<file path="src/rtl/unified_mem_arbiter.sv">
// rtl/unified_mem_arbiter.sv - shares one variable-latency memory between fetch and data ports
// Data-first arbitration with a bounded data streak, per-access timeout and sticky error.
module unified_mem_arbiter #(
  parameter int width        = 32,
  parameter int MAX_D_STREAK = 4,
  parameter int TIMEOUT      = 64
) (
  input  logic             clk,
  input  logic             rst,
  input  logic             if_req,
  input  logic [width-1:0] if_addr,
  output logic [width-1:0] if_rdata,
  output logic             if_valid,
  output logic             if_stall,
  input  logic             dm_req,
  input  logic             dm_we,
  input  logic [width-1:0] dm_addr,
  input  logic [width-1:0] dm_wdata,
  output logic [width-1:0] dm_rdata,
  output logic             dm_valid,
  output logic             dm_stall,
  output logic             mem_req,
  output logic             mem_we,
  output logic [width-1:0] mem_addr,
  output logic [width-1:0] mem_wdata,
  input  logic [width-1:0] mem_rdata,
  input  logic             mem_ready,
  output logic             err
);
  localparam logic [2:0] S_IDLE   = 3'd0;
  localparam logic [2:0] S_BUSY_I = 3'd1;
  localparam logic [2:0] S_BUSY_D = 3'd2;
  localparam logic [2:0] S_DONE_I = 3'd3;
  localparam logic [2:0] S_DONE_D = 3'd4;
  localparam logic [3:0] STREAK_MAX = 4'(MAX_D_STREAK);
  localparam logic [7:0] WAIT_LAST  = 8'(TIMEOUT - 1);

  logic [2:0]       state_q, state_d;
  logic             mem_req_q, mem_req_d;
  logic             mem_we_q, mem_we_d;
  logic [width-1:0] mem_addr_q, mem_addr_d;
  logic [width-1:0] mem_wdata_q, mem_wdata_d;
  logic [width-1:0] if_rdata_q, if_rdata_d;
  logic [width-1:0] dm_rdata_q, dm_rdata_d;
  logic             if_valid_q, if_valid_d;
  logic             dm_valid_q, dm_valid_d;
  logic             err_q, err_d;
  logic [3:0]       streak_q, streak_d;
  logic [7:0]       wait_q, wait_d;

  logic can_grant, if_elig, dm_elig, grant_i, grant_d, finish;

  // The port that just completed sits out its own DONE cycle so the other port gets a turn.
  assign can_grant = (state_q != S_BUSY_I) && (state_q != S_BUSY_D);
  assign if_elig   = if_req && (state_q != S_DONE_I);
  assign dm_elig   = dm_req && (state_q != S_DONE_D);
  assign grant_i   = can_grant && if_elig && (!dm_elig || streak_q == STREAK_MAX);
  assign grant_d   = can_grant && dm_elig && !grant_i;
  assign finish    = mem_ready || (wait_q == WAIT_LAST);

  always_comb begin
    state_d     = state_q;
    mem_req_d   = mem_req_q;
    mem_we_d    = mem_we_q;
    mem_addr_d  = mem_addr_q;
    mem_wdata_d = mem_wdata_q;
    if_rdata_d  = if_rdata_q;
    dm_rdata_d  = dm_rdata_q;
    if_valid_d  = 1'b0;
    dm_valid_d  = 1'b0;
    err_d       = err_q;
    streak_d    = streak_q;
    wait_d      = wait_q;
    if (state_q == S_BUSY_I || state_q == S_BUSY_D) begin
      if (finish) begin
        mem_req_d = 1'b0;
        if (!mem_ready) err_d = 1'b1;
        if (state_q == S_BUSY_I) begin
          state_d    = S_DONE_I;
          if_valid_d = 1'b1;
          if_rdata_d = mem_ready ? mem_rdata : '0;
        end else begin
          state_d    = S_DONE_D;
          dm_valid_d = 1'b1;
          dm_rdata_d = (mem_ready && !mem_we_q) ? mem_rdata : '0;
        end
      end else begin
        wait_d = wait_q + 8'd1;
      end
    end else if (grant_i) begin
      state_d    = S_BUSY_I;
      mem_req_d  = 1'b1;
      mem_we_d   = 1'b0;
      mem_addr_d = if_addr;
      streak_d   = 4'd0;
      wait_d     = 8'd0;
    end else if (grant_d) begin
      state_d     = S_BUSY_D;
      mem_req_d   = 1'b1;
      mem_we_d    = dm_we;
      mem_addr_d  = dm_addr;
      mem_wdata_d = dm_wdata;
      wait_d      = 8'd0;
      if (!if_req)                     streak_d = 4'd0;
      else if (streak_q != STREAK_MAX) streak_d = streak_q + 4'd1;
    end else begin
      state_d   = S_IDLE;
      mem_req_d = 1'b0;
    end
  end

  always_ff @(posedge clk) begin
    if (rst) begin
      state_q     <= S_IDLE;
      mem_req_q   <= 1'b0;
      mem_we_q    <= 1'b0;
      mem_addr_q  <= '0;
      mem_wdata_q <= '0;
      if_rdata_q  <= '0;
      dm_rdata_q  <= '0;
      if_valid_q  <= 1'b0;
      dm_valid_q  <= 1'b0;
      err_q       <= 1'b0;
      streak_q    <= 4'd0;
      wait_q      <= 8'd0;
    end else begin
      state_q     <= state_d;
      mem_req_q   <= mem_req_d;
      mem_we_q    <= mem_we_d;
      mem_addr_q  <= mem_addr_d;
      mem_wdata_q <= mem_wdata_d;
      if_rdata_q  <= if_rdata_d;
      dm_rdata_q  <= dm_rdata_d;
      if_valid_q  <= if_valid_d;
      dm_valid_q  <= dm_valid_d;
      err_q       <= err_d;
      streak_q    <= streak_d;
      wait_q      <= wait_d;
    end
  end

  assign if_rdata  = if_rdata_q;
  assign if_valid  = if_valid_q;
  assign if_stall  = if_req & ~if_valid_q;
  assign dm_rdata  = dm_rdata_q;
  assign dm_valid  = dm_valid_q;
  assign dm_stall  = dm_req & ~dm_valid_q;
  assign mem_req   = mem_req_q;
  assign mem_we    = mem_we_q;
  assign mem_addr  = mem_addr_q;
  assign mem_wdata = mem_wdata_q;
  assign err       = err_q;
endmodule

</file>
<file path="config.mk">
export PLATFORM = asap7
export DESIGN_NAME = unified_mem_arbiter
export DESIGN_NICKNAME = d
export VERILOG_FILES = /design/src/rtl/unified_mem_arbiter.sv
export SDC_FILE = /design/constraint.sdc
export NUM_CORES = 1
export LEC_CHECK = 0
export BUFFER_PORTS_ARGS = -buffer_cell BUFx2_ASAP7_75t_R
export CAP_MARGIN = 20
export CORE_UTILIZATION = 35
export CORNER = TC
export DETAILED_ROUTE_END_ITERATION = 10
export PLACE_DENSITY_LB_ADDON = 0.3
export SKIP_LAST_GASP = 1
export SYNTH_ARGS = -nofsm -noshare
export SYNTH_HDL_FRONTEND = slang
export SYNTH_SLANG_ARGS = --single-unit
</file>
<file path="constraint.sdc">
# times in ps, capacitances in fF
create_clock -name clk -period 660 [get_ports clk]
set_input_delay 99 -clock clk [delete_from_list [all_inputs] [get_ports clk]]
set_output_delay 99 -clock clk [all_outputs]
set_load 0.5 [all_outputs]
</file>
=== Yosys cells after proc, flatten, opt, wreduce, memory -nomap -nowiden ===
Cells that the tools add are included.

* Register bits: 148
* Input bits: 134
* Output and inout bits: 135
* Word-level logic and storage cells: 84

* Add/sub/neg operators: 2
* Equal/unequal tests: 12
* Mux-type cells: 25
* Bitwise logic cells: 9
* Reductions and logical operators: 24

{| class="wikitable"
|+ Operators by type and width
! operator !! count
|-
| two-way mux 32 bit || 4
|-
| two-way mux 8 bit || 4
|-
| two-way mux 4 bit || 4
|-
| AND reduction 3 bit || 5
|-
| two-way mux 3 bit || 3
|-
| adder 8 x 1 -> 8 bit, second input constant || 1
|-
| equality test 8 x 6 -> 1 bit, second input constant || 1
|-
| logical AND 1 bit || 8
|-
| two-way mux 1 bit || 8
|-
| NOT 1 bit || 7
|-
| != test 3 x 1 -> 1 bit, second input constant || 2
|-
| != test 3 x 2 -> 1 bit, second input constant || 2
|-
| adder 4 x 1 -> 4 bit, second input constant || 1
|-
| equality test 4 x 3 -> 1 bit, second input constant || 1
|-
| two-way mux 2 bit || 2
|-
| != test 2 bit, second input constant || 2
|-
| != test 4 x 3 -> 1 bit, second input constant || 1
|-
| AND reduction 2 bit || 2
|-
| equality test 3 x 1 -> 1 bit, second input constant || 1
|-
| equality test 3 x 2 -> 1 bit, second input constant || 1
|-
| zero test 1 bit || 3
|-
| logical OR 1 bit || 3
|-
| != test 3 bit, second input constant || 1
|-
| nonzero test 3 bit || 1
|-
| 3 further kinds || 4
|}

=== Logic depth before layout (Yosys ltp) ===
* Depth after elaboration: 10
* Gate-level depth with buffers: 8
* Depth with buffers taken out: 5

=== Worst setup path before layout ===
No wires, ideal clock.

* Path kind: input to register
* Start point: in dm_req
* End point: reg mem_addr_q[0], in the netlist mem_addr[0]
* Setup time: 6.8 ps
* Arrival time: 308.7 ps
* Data required time: 653.2 ps
* Path slack: 344.6 ps
* Stages: 7
* Path buffers: 2
* Path through: BUFx4f > INVx1 > OA211x2 > OR4x1 > BUFx3 > OR3x1 > OA211x2

* Cells in the longest elaborated chain, start to end: 8
* Elaborated cells on any way between the ends: 10
* Classes of those cells: 1 x mux; 9 x reduce/logical

{| class="wikitable"
|+ RTL lines
! item !! RTL line !! source
|-
| start, declared || 15 || <nowiki>input logic dm_req,</nowiki>
|-
| logical AND 1 bit * || 56 || <nowiki>assign dm_elig = dm_req && (state_q != S_DONE_D);</nowiki>
|-
| zero test 1 bit || 57 || <nowiki>assign grant_i = can_grant && if_elig && (!dm_elig || streak_q == STREAK_MAX);</nowiki>
|-
| logical OR 1 bit || 57 ||
|-
| logical AND 1 bit || 57 ||
|-
| zero test 1 bit || 58 || <nowiki>assign grant_d = can_grant && dm_elig && !grant_i;</nowiki>
|-
| logical AND 1 bit || 58 ||
|-
| nonzero test 2 bit (no line) || -- ||
|-
| AND reduction 2 bit (no line) || -- ||
|-
| end signal, assigned || 130 || <nowiki>mem_addr_q <= mem_addr_d;</nowiki>
|-
| end, declared || 41 || <nowiki>logic [width-1:0] mem_addr_q, mem_addr_d;</nowiki>
|}

Mark *: on every way between the ends. The rest lies on a longest branch, timed or not.
A chain may end at the register's enable or synchronous reset.

=== Final worst setup path ===
* Start point: reg state_q[1]
* End point: reg mem_addr_q[30], in the netlist mem_addr[30]

* Cells in the longest elaborated chain, start to end: 9
* Elaborated cells on any way between the ends: 21
* Classes of those cells: 6 x eq/ne; 1 x mux; 1 x bitwise; 13 x reduce/logical

{| class="wikitable"
|+ RTL lines
! item !! RTL line !! source
|-
| start, declared || 38 || <nowiki>logic [2:0] state_q, state_d;</nowiki>
|-
| start signal, assigned || 127 || <nowiki>state_q <= state_d;</nowiki>
|-
| != test 3 bit || 56 ||
|-
| logical AND 1 bit || 56 ||
|-
| zero test 1 bit || 57 ||
|-
| logical OR 1 bit || 57 ||
|-
| logical AND 1 bit || 57 ||
|-
| zero test 1 bit || 58 ||
|-
| logical AND 1 bit || 58 ||
|-
| nonzero test 2 bit (no line) || -- ||
|-
| AND reduction 2 bit (no line) || -- ||
|}

Several ways; a longest one is shown, not always the timed one.

==> flow_summary.toml <==
[route]
drc = 0
routed_wirelength_um = 2400
antenna_left = 0
firstDrtPassIters = 3
drtIter0Drc = 142
wl_per_cell_um = 2.113
dr_total_vias = 7616
via_per_inst = 6.704

[pwr]
clockPowerShare_pct = 37.6
p_seq_share_pct = 40.8
peakVddDrop_mv = 2.403
switching_share_pct = 26.74
power_density_nw_per_um2 = 6281
intPower_w = 0.0005608
p_switching_w = 0.0002048
comb_power_share_pct = 21.6
leakagePower_nw = 111.9
power.total_w = 0.0007657

[yosys]
synth_seq_cells = 148
synth_commonest_cells = "INVx1, DFFHQNx1, OA211x2"
synth-main-ff-cell = "DFFHQNx1"
synth_top_cell_by_area = "DFFHQNx1"
syn_area_per_cell_um2 = 0.1263
synth_area_um2 = 96.48
yosysUniqueCellTypes = 33
synthTopCellsByArea = "DFFHQNx1, OA211x2, INVx1"
syn_inst = 764
synth_top_area_share_pct = 44.73
async_reset_ff_share_pct = 0
yosysMostFrequentCell = "INVx1"
yosysSeqAreaShare_pct = 44.73
ys_warn_count = 1
syn_nets = 898

[global_routing]
grtUsageTotal_pct = 8.254
grt_pass1_vias = 7285
gr-total-overflow = 0
grt_pass1_wl_um = 3691
grt_max_degree = 77

[critical_path]
start_kind = "flip-flop"
path_class = "reg2reg"
endpoint_kind = "flip-flop"
cp_cell_sequence = "NAND2x1, AO21x1, AO211x2, BUFx3, OR2x2, OA211x2"
required_ps = 731
critPathBufInv = 1
arrival_ps = 472
slowest_delay_ps = 100
cp_max_fo = 67
cp_top_family = "flip-flops"
cp_slowest_cell = "DFFHQNx1"

[sta]
fin_skew_ps = 6.571
fin_ws_ps = 258.6
finalHoldViolations = 0
fin_setup_tns_ps = 0
worst_pin_slew_ps = 250.0
max_slew_margin_pct = 21.86
setup_violations = 0
min_period_ps = 401.4
maxSlewViolCount = 0
rsz0062_at_grt = "false"
max_freq_mhz = 2491
post-route-period-util_pct = 60.82

[clock_network]
clock-sinks = 148
cts_max_level = 4
cts_made_buffers = 17
clkSlewWorstSetupHoldPaths_ps = 17
cts_repair_resize_count = 0
cts_setup_buffers = 0
cts_tree = "built"
cts-root-buf = "BUFx4"
cts_max_path_buffers = 2
insertion_delay_ps = 86
cts_hold_buf = 0

[finish]
layout.nets = 1135
drive_gt1_share_pct = 47.14
antenna_cells = 0
finish.utilization_pct = 44.79
fill_cells = 1406
post-route-cell-area_um2 = 121.9
synthToLayoutAreaGrowth_pct = 26.36

[die]
die_area_um2 = 346.0
start_util_pct = 35.45
die_w_um = 18.60
die_h_um = 18.60
num_rows = 61
ios = 269
core-area_um2 = 272.2

[place]
io_buffer_count = 268
placed_cell_area_um2 = 115.7
gp_congestion = 0.5382
pre_cts_slack_ps = 255.4
hpwl_um = 1654

[run_status]
run_status = "completed"

[min_path]
hold_path.class = "in2reg"

[run]
maxCapViolCount = 0
-- layout make-up --
type / instances / area [µm²] / area share [%]
Timing Repair Buffer: 276 / 20.30 / 16.65
Multi-Input combinational cell: 406 / 42.03 / 34.48
Tap cell: 122 / 3.558 / 2.918
Sequential cell: 148 / 43.16 / 35.40
Inverter: 152 / 6.663 / 5.466
Clock inverter: 9 / 1.123 / 0.9209
Clock buffer: 23 / 5.074 / 4.162
-- layout by cell type (no fill, tap or decap), drive strengths merged --
master	netlist	final
AO22	2	2
OR2	6	6
OR3	41	41
OAI22	2	2
XNOR2	1	1
AO31	2	2
AOI21	4	4
XOR2	4	4
OR5	1	1
INV	152	160
NAND2	43	43
OA31	2	2
AND2	16	16
OA21	65	65
AND3	14	14
BUF	58	299
OA211	70	70
AO221	1	1
AND4	7	7
AO21	39	39
DFFHQN	148	148
NOR2	39	39
AO32	35	35
AOI221	1	1
AOI211	3	3
NOR3	2	2
AO211	3	3
CKINVDC	0	1
OR4	3	3
-- stage by stage --
step | hold slack, ps | cells
floorplan | 51.92 | 764
global placement | 55.40 | 1103
detailed placement | 55.60 | 1104
CTS | 36.72 | 1136
global route | 33.17 | 1136
finish | 38.03 | 1136
-- state kept, by name, indices dropped and copies added, names as in the netlist --
signal	count
dm_rdata	32
if_rdata	32
mem_addr	32
mem_wdata	32
wait_q	8
streak_q	4
state_q	3
dm_valid	1
err	1
if_valid	1
mem_req	1
mem_we	1
-- kinds of logic after synthesis --
group	after synthesis	synth area share, %
buffers and inverters	210	11.70
XOR/XNOR	5	0.8463
flip-flops	148	44.73
AND/OR/NAND/NOR	172	15.99
AO/OA/AOI/OAI	229	26.73
-- path summary, 6_finish.rpt --
kind                            from                   endpoint  slack [ps]  depth (start not counted)
max          state_q[1]$_SDFFE_PP0P_  mem_addr[30]$_SDFFE_PP0P_         259                          6
min                    mem_rdata[18]  dm_rdata[18]$_SDFFE_PP0P_          38                          2
max reg2reg  state_q[1]$_SDFFE_PP0P_  mem_addr[30]$_SDFFE_PP0P_         259                          6
min reg2reg         err$_SDFFE_PP0P_           err$_SDFFE_PP0P_          54                          1
-- layer usage --
| metal | vias up | GRT usage (%) | wire length [µm] |
|---|---|---|---|
| M7 | - | 0 | 0 |
| M6 | 0 | 0 | 0 |
| M5 | 0 | 2.428 | 106 |
| M4 | 112 | 4.882 | 318 |
| M3 | 513 | 14.59 | 1008 |
| M2 | 3958 | 19.04 | 967 |
| M1 | 3033 | - | - |
-- power groups by stage --
stage	clock network, W	registers (W)	logic [W]
detailed placement	0	0.000322	0.000166
global placement	0	0.000322	0.000166
finish	0.000288	0.000312	0.000166
global route	0.000299	0.000313	0.000175
floorplan	0	0.000319	0.000123
CTS	0.000291	0.000313	0.000167
Note: power is estimated with default switching activity, not from simulation.
